[src/rtl/uart_rx_ctrl.sv]
// MiniUART receive sequencer: baud-tick divider for rx_unit, one-shot capture/ack FSM,
// and a first-word-fall-through byte FIFO with sticky overrun and interrupt.
module uart_rx_ctrl #(
  parameter int DIV_W      = 16,
  parameter int DEPTH_LOG2 = 2
) (
  input  logic                  clk,
  input  logic                  rst_n,
  input  logic                  cfg_en,
  input  logic [DIV_W-1:0]      cfg_div,
  input  logic                  cfg_irq_en,
  output logic                  rx_en,
  input  logic [7:0]            rx_data,
  input  logic                  rx_rs,
  output logic                  rx_over_read,
  input  logic                  rd_en,
  output logic [7:0]            rd_data,
  output logic                  rd_valid,
  output logic [DEPTH_LOG2:0]   fifo_cnt,
  output logic                  ovr,
  input  logic                  ovr_clr,
  output logic                  irq
);

  localparam int                  DEPTH     = 1 << DEPTH_LOG2;
  localparam logic [DEPTH_LOG2:0] DEPTH_CNT = (DEPTH_LOG2+1)'(DEPTH);

  typedef enum logic [1:0] {IDLE, ACK, WAIT_CLR} state_e;

  // ---------------- sample-tick divider ----------------
  logic [DIV_W-1:0] div_cnt_q, div_cnt_d;
  logic             rx_en_q, rx_en_d;

  // >= rather than == so a shrinking cfg_div ticks at once instead of wrapping
  always_comb begin
    div_cnt_d = '0;
    rx_en_d   = 1'b0;
    if (cfg_en) begin
      if (div_cnt_q >= cfg_div) rx_en_d = 1'b1;
      else                      div_cnt_d = div_cnt_q + 1'b1;
    end
  end

  always_ff @(posedge clk) begin
    if (!rst_n) begin
      div_cnt_q <= '0;
      rx_en_q   <= 1'b0;
    end else begin
      div_cnt_q <= div_cnt_d;
      rx_en_q   <= rx_en_d;
    end
  end

  // ---------------- capture FSM ----------------
  state_e state_q, state_d;
  logic   cap;

  always_comb begin
    state_d = state_q;
    cap     = 1'b0;
    case (state_q)
      IDLE: begin
        if (rx_rs) begin
          cap     = 1'b1;
          state_d = ACK;
        end
      end
      ACK:      state_d = WAIT_CLR;
      WAIT_CLR: if (!rx_rs) state_d = IDLE;
      default:  state_d = IDLE;
    endcase
  end

  always_ff @(posedge clk) begin
    if (!rst_n) state_q <= IDLE;
    else        state_q <= state_d;
  end

  // ---------------- FIFO ----------------
  logic [7:0]            mem_q [DEPTH];
  logic [DEPTH_LOG2-1:0] wptr_q, wptr_d, rptr_q, rptr_d;
  logic [DEPTH_LOG2:0]   cnt_q, cnt_d;
  logic [7:0]            head_q, head_d;
  logic                  ovr_q, ovr_d;
  logic                  full, push, pop, drop;

  assign full = (cnt_q == DEPTH_CNT);
  assign pop  = rd_en & (cnt_q != '0);
  assign push = cap & (~full | pop);
  assign drop = cap & full & ~pop;

  always_comb begin
    wptr_d = push ? wptr_q + 1'b1 : wptr_q;
    rptr_d = pop  ? rptr_q + 1'b1 : rptr_q;
    cnt_d  = cnt_q;
    case ({push, pop})
      2'b10:   cnt_d = cnt_q + 1'b1;
      2'b01:   cnt_d = cnt_q - 1'b1;
      default: cnt_d = cnt_q;
    endcase
    // Registered head: the byte being written this edge bypasses the array
    head_d = head_q;
    if (cnt_d != '0)
      head_d = (push && (rptr_d == wptr_q)) ? rx_data : mem_q[rptr_d];
    ovr_d = drop | (ovr_q & ~ovr_clr);
  end

  always_ff @(posedge clk) begin
    if (push) mem_q[wptr_q] <= rx_data;
  end

  always_ff @(posedge clk) begin
    if (!rst_n) begin
      wptr_q <= '0;
      rptr_q <= '0;
      cnt_q  <= '0;
      head_q <= '0;
      ovr_q  <= 1'b0;
    end else begin
      wptr_q <= wptr_d;
      rptr_q <= rptr_d;
      cnt_q  <= cnt_d;
      head_q <= head_d;
      ovr_q  <= ovr_d;
    end
  end

  assign rx_en        = rx_en_q;
  assign rx_over_read = (state_q == ACK);
  assign rd_data      = head_q;
  assign rd_valid     = (cnt_q != '0);
  assign fifo_cnt     = cnt_q;
  assign ovr          = ovr_q;
  assign irq          = cfg_irq_en & (rd_valid | ovr_q);

endmodule
[config.mk]
export PLATFORM = ihp-sg13g2
export DESIGN_NAME = uart_rx_ctrl
export DESIGN_NICKNAME = d
export VERILOG_FILES = /design/src/rtl/uart_rx_ctrl.sv
export SDC_FILE = /design/constraint.sdc
export NUM_CORES = 1
export LEC_CHECK = 0
export ABC_AREA = 1
export BUFFER_PORTS_ARGS = -buffer_cell sg13g2_buf_4
export CAP_MARGIN = 30
export CORE_ASPECT_RATIO = 1.4
export CORE_MARGIN = 22
export CORE_UTILIZATION = 29
export CTS_CLUSTER_DIAMETER = 150
export DETAILED_ROUTE_END_ITERATION = 8
export HOLD_SLACK_MARGIN = 0.1
export SYNTH_ARGS = -nofsm -noshare
export SYNTH_HDL_FRONTEND = slang
export SYNTH_SLANG_ARGS = --single-unit
[constraint.sdc]
create_clock -name clk -period 1.3 [get_ports clk]
set_input_delay 0.065 -clock clk [delete_from_list [all_inputs] [get_ports clk]]
set_output_delay 0.065 -clock clk [all_outputs]
set_load 0.03 [all_outputs]
==> results of run 1 <==
## placed cells by master, fill, tap and decap left out, drive strengths merged
master	Yosys	final
xor2	2	2
nand3	18	18
nand2	66	66
nor2b	4	4
o21ai	60	60
tiehi	1	67
dlygate4sd3	0	15
nor3	14	14
xnor2	9	9
inv	50	63
nand4	5	5
nor2	59	59
a21oi	27	27
nand2b	23	23
nand3b	3	3
a22oi	5	5
and2	2	2
buf	15	143
dfrbpq	67	67
a221oi	1	1
## registers in the layout, indices dropped and copies added (netlist names)
name       flops
div_cnt_q     16
fifo_cnt       3
mem_q         32
ovr            1
rd_data        8
rptr_q         2
rx_en          1
state_q        2
wptr_q         2
## power by group
part           internal, mW  total [mW]  switching [mW]
Combinational          1.31        2.70            1.40
Clock                  1.89        2.63           0.749
Sequential             3.56        3.74           0.181
Total                  6.75        9.08            2.33
## stage by stage
step	area (um2)	TNS (ns)	total power, mW
final	9430	-0.450	9.08
after global routing	9430	-1.93	9.52
after CTS	9140	-0.0931	8.91
after detailed placement	7830	-0.324	5.98
after global placement	7830	0	5.92
after floorplan	6870	-2.24	5.19
## per-layer routing
| layer | global-route usage [%] | vias up | routed length (um) |
|---|---|---|---|
| Metal1 | - | 1822 | - |
| Metal2 | 12.3 | 1406 | 7370 |
| Metal3 | 6.92 | 48 | 4960 |
| Metal4 | 0 | 0 | 229 |
| Metal5 | 0 | - | 0 |
## synthesized netlist by cell type (all sizes together) (3+ instances only)
cell type   n  share of area [%]
a21oi      27                4.3
a22oi       5               0.85
buf        15                2.4
dfrbpq     67                 51
inv        50                4.4
nand2      66                7.9
nand2b     23                3.3
nand3      18                2.6
nand3b      3               0.60
nand4       5               0.85
nor2       59                6.9
nor2b       4               0.57
nor3       14                2.3
o21ai      60                8.5
xnor2       9                2.0
## worst max-delay path, cell delays in order, from the launching register on
cell	delay (ns)
dfrbpq_2	0.18
nor2_2	0.08
nand2_2	0.07
nand2_2	0.05
inv_2	0.03
buf_1	0.07
nor2_2	0.07
a22oi_1	0.09
xnor2_1	0.12
nand3b_1	0.16
buf_2	0.14
o21ai_1	0.13
a21oi_2	0.05
## cell type report
class	count	area [um2]
Multi-Input combinational cell	298	2840
Tie cell	67	486
Fill cell	1338	12300
Timing Repair Buffer	139	1690
Clock buffer	19	764
Sequential cell	67	3300
Inverter	50	288
Clock inverter	13	70.8
## path summary, 6_finish.rpt
| kind | endpoint |
|---|---|
| max | rd_data[4]$_SDFFE_PN0P_ |
| min | rx_en$_SDFF_PN0_ |
| max reg2reg | rd_data[4]$_SDFFE_PN0P_ |
| min reg2reg | mem_q[2][7]$_DFFE_PP_ |
## cells by family (layout without fill, tap and decap cells)
kind of cell | count (synthesis) | count (layout)
buffers and inverters | 65 | 221
DFF | 67 | 67
other | 1 | 67
AOI/OAI and AO/OA | 93 | 93
and+or+nand+nor | 194 | 194
xor gates and xnor gates | 11 | 11
## timing repair
item                       4_1_cts  5_1_grt
pin swaps                       14       15
setup endpoints to repair       16       47
gates resized for setup         26       43
hold buffers                    15        0
setup buffers                   14       10
hold endpoints to repair        42        0
==> flow_summary.yaml, run 1 <==
critical_path:
  cp-start-kind: "register"
  end_kind: "register"
  arrival_ns: 1.54
  r2r-start: "fifo_cnt[1]$_SDFF_PN0_"
  r2r_slack_ns: -0.07
  startpoint: "fifo_cnt[1]$_SDFF_PN0_"
  worstRegToRegCells: 12
  path_max_fanout: 5
  critPathRequiredTime_ns: 1.47
  critical_path_class: "reg2reg"
timing:
  holdWs_ns: 0.129
  fin_crit_sh_pct: 106
  period_needed_ns: 1.37
  grt_setup_unrepaired: "true"
  layout_setup_ws_ns: -0.0721
  clock_skew_ns: 0.00575
  final_hold_viol_count: 0
  max_slew_margin_pct: 91.8
  finalSetupViolCount: 9
  drv_fanout: 1
  maxSlewViolCount: 0
  tightest_slew_ns: 0.206
  fmax_ghz: 0.729
floorplanning:
  initial_core_util_pct: 29.4
  rows: 46
  core_um2: 21700
  dieArea_um2: 37200
  die_x_um: 169
  nWellTaps: 0
  die_h_um: 219
  ioPinCount: 47
synth:
  synth-seq-area-share_pct: 51.5
  synth_compound_area_share_pct: 13.9
  synthMuxAreaShare_pct: 0
  ys.flop_type: "dfrbpq_1"
  synthDistinctLibCells: 27
  syn_avg_cell_area_um2: 14.8
  yosys_warnings: 1
  syn_area_um2: 6380
  synth_cells: 431
  synth-xor-area-share_pct: 2.50
  ys_ff_latch: 67
  synth_comb_area_leader: "simple AND/OR/NAND/NOR gates"
  synth-simple-area-share_pct: 25.2
outcome:
  status: "finished with violations"
  violations: "max-fanout violations, negative setup slack"
worst_hold_path:
  hp-class: "in2reg"
  hold_depth: 5
  min_from: "cfg_div[12]"
grt:
  first_global_vias: 3267
  antenna_found_initial: 0
  grtUsageTotal_pct: 4.66
  grt_pass1_wl_um: 19700
  grt_overflow: 0
  grt_max_degree: 17
final_layout:
  diodes: 0
  syn_to_final_growth_pct: 48.0
  fin_nets: 671
  drive_gt1_share_pct: 25.3
  stdcell_count: 653
  finish.utilization_pct: 43.5
place:
  gp_congestion: 0.495
  hpwl_um: 9500
  numPortBuffers: 46
  pre_cts_ws_ns: -0.0563
  placed_cells: 582
clock_tree:
  cts_buffers: 17
  clk_pin_slew_ns: 0.03
  cts_sinks: 67
  cts_tree: "built"
  cts-root-buf: "buf_8"
  clk_path_buf_depth: 2
  cts_max_level: 4
  clock_latency_ns: 0.30
detailed_routing:
  wire_per_inst_um: 19.2
  route.vias.total: 3276
  viasPerCell: 5.02
  ant_nets: 0
  drc_errors: 0
  drtIter0Drc: 122
  drt-pass1-iter-count: 4
  wl_um: 12600
run:
  maxCapViolCount: 0
power:
  power.density_nw_per_um2: 962
  leakage_nw: 830
  ir_drop_v: 0.0209
(Power assumes the default switching activity.)
==> inputs of run 2 (changes only) <==
--- a/config.mk
+++ b/config.mk
@@ -14,6 +14,7 @@
 export CTS_CLUSTER_DIAMETER = 150
 export DETAILED_ROUTE_END_ITERATION = 8
 export HOLD_SLACK_MARGIN = 0.1
+export PLACE_DENSITY_LB_ADDON = 0.12
 export SYNTH_ARGS = -nofsm -noshare
 export SYNTH_HDL_FRONTEND = slang
 export SYNTH_SLANG_ARGS = --single-unit
==> run 2 against run 1 <==
Net effect: clock power hardly changed; combinational power is 3% lower; flip-flop and latch count stayed put; routed wire length is 1.7% higher; cell count is 1.2% higher; sequential power hardly changed; critical path depth is 2 higher; clock-buffer cell count stayed put; the flow still finishes with violations (max-fanout violations, negative setup slack); clock skew hardly changed; highest routed layer unchanged; via count is 0.67% lower; hold slack better by 0.022 ns; power is 0.61% lower.
==> flow_summary.yaml, run 2 (synthesis results as in run 1) <==
outcome:
  status: "finished with violations"
  violations: "max-fanout violations, negative setup slack"
timing:
  tightest_slew_ns: 0.230
  clock_skew_ns: 0.00529
  layout_setup_ws_ns: -0.0424
  fin_crit_sh_pct: 103
  finalSetupViolCount: 9
  fin_tns_setup_ns: -0.220
  max_slew_margin_pct: 90.8
  maxSlewViolCount: 0
  final_hold_viol_count: 0
  period_needed_ns: 1.34
  drv_fanout: 1
  fmax_ghz: 0.745
  grt_setup_unrepaired: "true"
critical_path:
  r2r-start: "fifo_cnt[0]$_SDFF_PN0_"
  critPathTopFamily: "simple AND/OR/NAND/NOR gates"
  critPathSlowestCell: "xnor2_1"
  timing.rr.end: "rd_data[1]$_SDFFE_PN0P_"
  cp_num_buf_inv: 4
  worstRegToRegCells: 14
  cp-start-kind: "register"
  arrival_ns: 1.52
  path_max_fanout: 7
  r2r_slack_ns: -0.04
  critical_path_class: "reg2reg"
  critPathRequiredTime_ns: 1.48
  cpPeakStageDelay_ns: 0.20
  end_kind: "register"
  cp_cell_sequence: "nor2_2 -> nand2_2 -> nand2_2 -> inv_2 -> nand2_2 -> xnor2_1 -> inv_4 -> nand2_2 -> nand4_1 -> buf_4 -> buf_8 -> nor2_2 -> a21oi_2 -> a21oi_2"
  cp_common_cell: "nand2_2"
final_layout:
  seq_area_um2: 3300
  final_cell_mix: "tiehi, buf_1, o21ai_1"
  fillers: 1356
  multiInputGateArea_um2: 2810
  layout_commonest_cell: "tiehi"
  syn_to_final_growth_pct: 48.5
  regMostFlops: "mem_q"
  drive_gt1_share_pct: 23.8
  fin_nets: 679
  diodes: 0
  largest_reg_flops: 32
power:
  leakage_nw: 823
  power.density_nw_per_um2: 953
  ir_drop_v: 0.0326
clock_tree:
  cts-root-buf: "buf_8"
  cts_tree: "built"
  clock_latency_ns: 0.30
  cts_sinks: 67
  clk_path_buf_depth: 2
  clk_pin_slew_ns: 0.03
  cts_buffers: 17
  cts_max_level: 4
worst_hold_path:
  hold_depth: 5
  hp-class: "in2reg"
  min_from: "rd_en"
  min_to: "ovr$_SDFF_PN0_"
floorplanning:
  die_h_um: 219
  dieArea_um2: 37200
  rows: 46
  die_x_um: 169
  initial_core_util_pct: 29.4
  core_um2: 21700
  ioPinCount: 47
  nWellTaps: 0
grt:
  grt_overflow: 0
  first_global_vias: 3430
  antenna_found_initial: 0
  grt_max_degree: 17
  grt_pass1_wl_um: 20700
  grtUsageTotal_pct: 4.97
detailed_routing:
  drt-pass1-iter-count: 4
  drc_errors: 0
  route.vias.total: 3254
  wire_per_inst_um: 19.3
  wl_um: 12800
  ant_nets: 0
  drtIter0Drc: 109
  viasPerCell: 4.92
place:
  pre_cts_ws_ns: -0.0721
  numPortBuffers: 46
  hpwl_um: 9690
  gp_congestion: 0.491
run:
  maxCapViolCount: 0
## run 2: worst min-delay path: stages
cell      delay, ns
buf_4          0.07
nand3b_1       0.09
buf_1          0.07
nand2b_1       0.07
o21ai_1        0.04
## run 2: through the flow
| stage | instance area (um2) | total power, mW | cells | hold slack, ns | util [%] |
|---|---|---|---|---|---|
| 6_report | 9470 | 9.02 | 661 | 0.151 | 43.6 |
| 5_1_grt | 9470 | 9.54 | 661 | 0.149 | 43.6 |
| 4_1_cts | 9190 | 9.09 | 655 | 0.130 | 42.3 |
| 3_5_place_dp | 7920 | 6.12 | 587 | 0.269 | 36.5 |
| 3_3_place_gp | 7920 | 6.11 | 587 | 0.258 | 36.5 |
| 2_1_floorplan | 6870 | 5.19 | 497 | 0.175 | - |
## run 2: routing by layer
metal   wire length (um)  track usage, %  vias up
Metal1                 -               -     1841
Metal2              7410            13.0     1354
Metal3              5080            7.47       59
Metal4               281          0.0485        0
Metal5                 0               0        -
## run 2: power by group
group          switching (mW)  internal, mW  total (mW)
Sequential              0.180          3.56        3.74
Clock                   0.776          1.89        2.66
Combinational            1.34          1.28        2.62
## run 2: area by class of cell
type | instances | share of cell area [%]
timing repair buffer | 147 | 18.5
tie | 67 | 5.14
inverter | 50 | 3.07
clock inverter | 13 | 0.748
sequential | 67 | 34.8
multi-input combinational | 298 | 29.7
clock buffer | 19 | 8.07
## run 2: worst max path at each step
stage,to,depth (start not counted),start
final,rd_data[1]$_SDFFE_PN0P_,14,fifo_cnt[0]$_SDFF_PN0_
after global routing,rd_data[4]$_SDFFE_PN0P_,13,state_q[0]$_SDFFE_PN0P_
after CTS,rd_data[1]$_SDFFE_PN0P_,14,fifo_cnt[0]$_SDFF_PN0_
after detailed placement,div_cnt_q[2]$_SDFF_PP0_,14,div_cnt_q[3]$_SDFF_PP0_
after global placement,rd_data[7]$_SDFFE_PN0P_,11,fifo_cnt[2]$_SDFF_PN0_
after floorplan,rd_data[0]$_SDFFE_PN0P_,14,fifo_cnt[1]$_SDFF_PN0_
## run 2: repair_timing
action	4_1_cts	5_1_grt
gates resized for setup	9	50
setup endpoints to repair	23	56
setup buffers	22	9
hold buffers	14	0
pin swaps	16	13
endpoints found under the hold margin	41	0
==> inputs of run 3 (changes only) <==
--- a/config.mk
+++ b/config.mk
@@ -14,7 +14,7 @@
 export CTS_CLUSTER_DIAMETER = 150
 export DETAILED_ROUTE_END_ITERATION = 8
 export HOLD_SLACK_MARGIN = 0.1
-export PLACE_DENSITY_LB_ADDON = 0.12
+export PLACE_DENSITY = 0.46
 export SYNTH_ARGS = -nofsm -noshare
 export SYNTH_HDL_FRONTEND = slang
 export SYNTH_SLANG_ARGS = --single-unit
==> constraint.sdc (replaced) <==
create_clock -name clk -period 1.3 [get_ports clk]
set_input_delay 0.26 -clock clk [delete_from_list [all_inputs] [get_ports clk]]
set_output_delay 0.26 -clock clk [all_outputs]
set_load 0.03 [all_outputs]
==> run 3 against run 2 <==
Net effect: the flow still finishes with violations (max-fanout violations, negative setup slack); critical endpoint is now rd_data[5]$_SDFFE_PN0P_; critical path depth down 1; flip-flop and latch count unchanged; first-iteration DRC count up 41%; via count down 1.6%; clock skew up 0.014 ns; sequential share of layout area down 0.22 points; cell area up 0.75%; utilization up 0.33 points; setup slack worse by 0.046 ns.
==> flow_summary.yaml, run 3 (synthesis results as in run 1) <==
outcome:
  status: "finished with violations"
  violations: "max-fanout violations, negative setup slack"
clock_tree:
  cts_sinks: 67
  cts_max_level: 4
  clk_pin_slew_ns: 0.03
  clock_latency_ns: 0.31
  ctsHoldBuffers: 0
  cts_tree: "built"
  cts-root-buf: "buf_8"
  cts_buffers: 17
  clk_path_buf_depth: 2
critical_path:
  path_max_fanout: 6
  timing.rr.end: "rd_data[5]$_SDFFE_PN0P_"
  cpPeakStageDelay_ns: 0.18
  critical_path_class: "reg2reg"
  critPathRequiredTime_ns: 1.48
  critPathSlowestCell: "dfrbpq_2"
  worstRegToRegCells: 13
  cp_cell_sequence: "nor2_2 -> nand2_2 -> nand2_2 -> inv_2 -> buf_1 -> nor2_2 -> a22oi_1 -> xnor2_1 -> nand3b_1 -> buf_4 -> buf_2 -> o21ai_1 -> a21oi_2"
  end_kind: "register"
  r2r_slack_ns: -0.09
  arrival_ns: 1.57
  cp-start-kind: "register"
  r2r-start: "fifo_cnt[1]$_SDFF_PN0_"
detailed_routing:
  route.vias.total: 3203
  wire_per_inst_um: 19.4
  ant_nets: 0
  drc_errors: 0
  wl_um: 12800
  viasPerCell: 4.85
  drt-pass1-iter-count: 4
  drtIter0Drc: 154
place:
  placed_cells: 604
  pre_cts_ws_ns: -0.218
  hpwl_um: 9840
  numPortBuffers: 46
  gp_congestion: 0.476
timing:
  holdWs_ns: 0.146
  tightest_slew_ns: 0.209
  layout_setup_ws_ns: -0.0887
  grt_setup_unrepaired: "true"
  fin_crit_sh_pct: 107
  maxSlewViolCount: 0
  fmax_ghz: 0.720
  period_needed_ns: 1.39
  finalSetupViolCount: 8
  drv_fanout: 1
  max_slew_margin_pct: 91.7
  clock_skew_ns: 0.0191
  final_hold_viol_count: 0
grt:
  first_global_vias: 3302
  grtUsageTotal_pct: 4.80
  antenna_found_initial: 0
  grt_max_degree: 17
  grt_pass1_wl_um: 20200
  grt_overflow: 0
final_layout:
  fin_nets: 679
  final_cell_mix: "tiehi, buf_1, o21ai_1"
  layout_commonest_cell: "tiehi"
  finish.utilization_pct: 43.9
  multiInputGateArea_um2: 2890
  stdcell_count: 661
  seq_area_um2: 3300
  diodes: 0
  syn_to_final_growth_pct: 49.6
  fillers: 1367
  largest_reg_flops: 32
  drive_gt1_share_pct: 28.9
  regMostFlops: "mem_q"
floorplanning:
  core_um2: 21700
  initial_core_util_pct: 29.4
  rows: 46
  die_h_um: 219
  ioPinCount: 47
  die_x_um: 169
  dieArea_um2: 37200
  nWellTaps: 0
worst_hold_path:
  hold_depth: 3
  min_from: "cfg_en"
  min_to: "rx_en$_SDFF_PN0_"
  hp-class: "in2reg"
power:
  power.density_nw_per_um2: 964
  ir_drop_v: 0.0290
  leakage_nw: 818
  power_mw: 9.19
run:
  maxCapViolCount: 0
[run 3: cell types whose count changed in the layout (fill, tap and decap cells not counted), sizes merged]
cell         change
dlygate4sd3     -14
buf             +14
[run 3: per-layer routing]
layer | global-route usage, % | vias up | wire [um]
Metal2 | 13.0 | 1333 | 7680
Metal5 | 0 | - | 0
Metal1 | - | 1838 | -
Metal4 | 0 | 0 | 165
Metal3 | 6.89 | 32 | 4940
[run 3: final cells by class]
class                   count  area share (%)
repair buffers            147            18.1
clock buffers              19            8.01
inverters                  50            3.08
tie cells                  67            5.10
clock inverters            13           0.742
flip-flops and latches     67            34.6
multi-input cells         298            30.3
[run 3: timing repair]
| action | in CTS | in global routing |
|---|---|---|
| setup buffers | 7 | 20 |
| setup endpoints to repair | 19 | 32 |
| gates resized for setup | 28 | 54 |
| gates cloned | 0 | 0 |
| pin swaps | 18 | 18 |
[run 3: worst max path at each step]
stage                     slack, ns                    from                      end  cells past startpoint
after detailed placement      -0.22                   rx_rs  rd_data[2]$_SDFFE_PN0P_                     11
final                         -0.09  fifo_cnt[1]$_SDFF_PN0_  rd_data[5]$_SDFFE_PN0P_                     13
after CTS                     -0.06  fifo_cnt[0]$_SDFF_PN0_  rd_data[6]$_SDFFE_PN0P_                     15
after global placement        -0.14                   rx_rs  rd_data[1]$_SDFFE_PN0P_                     11
after global routing          -0.18  fifo_cnt[1]$_SDFF_PN0_  rd_data[6]$_SDFFE_PN0P_                     15
after floorplan               -0.28  fifo_cnt[1]$_SDFF_PN0_  rd_data[0]$_SDFFE_PN0P_                     14
[run 3: critical path, delay by kind of cell (launching register included)]
kind / cells / cell delay (ns)
AOI/OAI and AO/OA: 3 / 0.25
xor gates and xnor gates: 1 / 0.12
buffers and inverters: 4 / 0.30
DFF: 1 / 0.18
and+or+nand+nor: 5 / 0.41
[run 3: power breakdown]
part | switching (mW) | total [mW] | internal, mW
logic | 1.42 | 2.79 | 1.37
clock network | 0.773 | 2.66 | 1.89
registers | 0.189 | 3.75 | 3.56
total | 2.38 | 9.19 | 6.81
[run 3: stage by stage]
| step | area (um2) | setup TNS (ns) |
|---|---|---|
| 2_1_floorplan | 6870 | -2.23 |
| 3_5_place_dp | 8130 | -3.17 |
| 3_3_place_gp | 8130 | -2.11 |
| 5_1_grt | 9540 | -2.31 |
| 6_report | 9540 | -0.489 |
| 4_1_cts | 9170 | -0.422 |
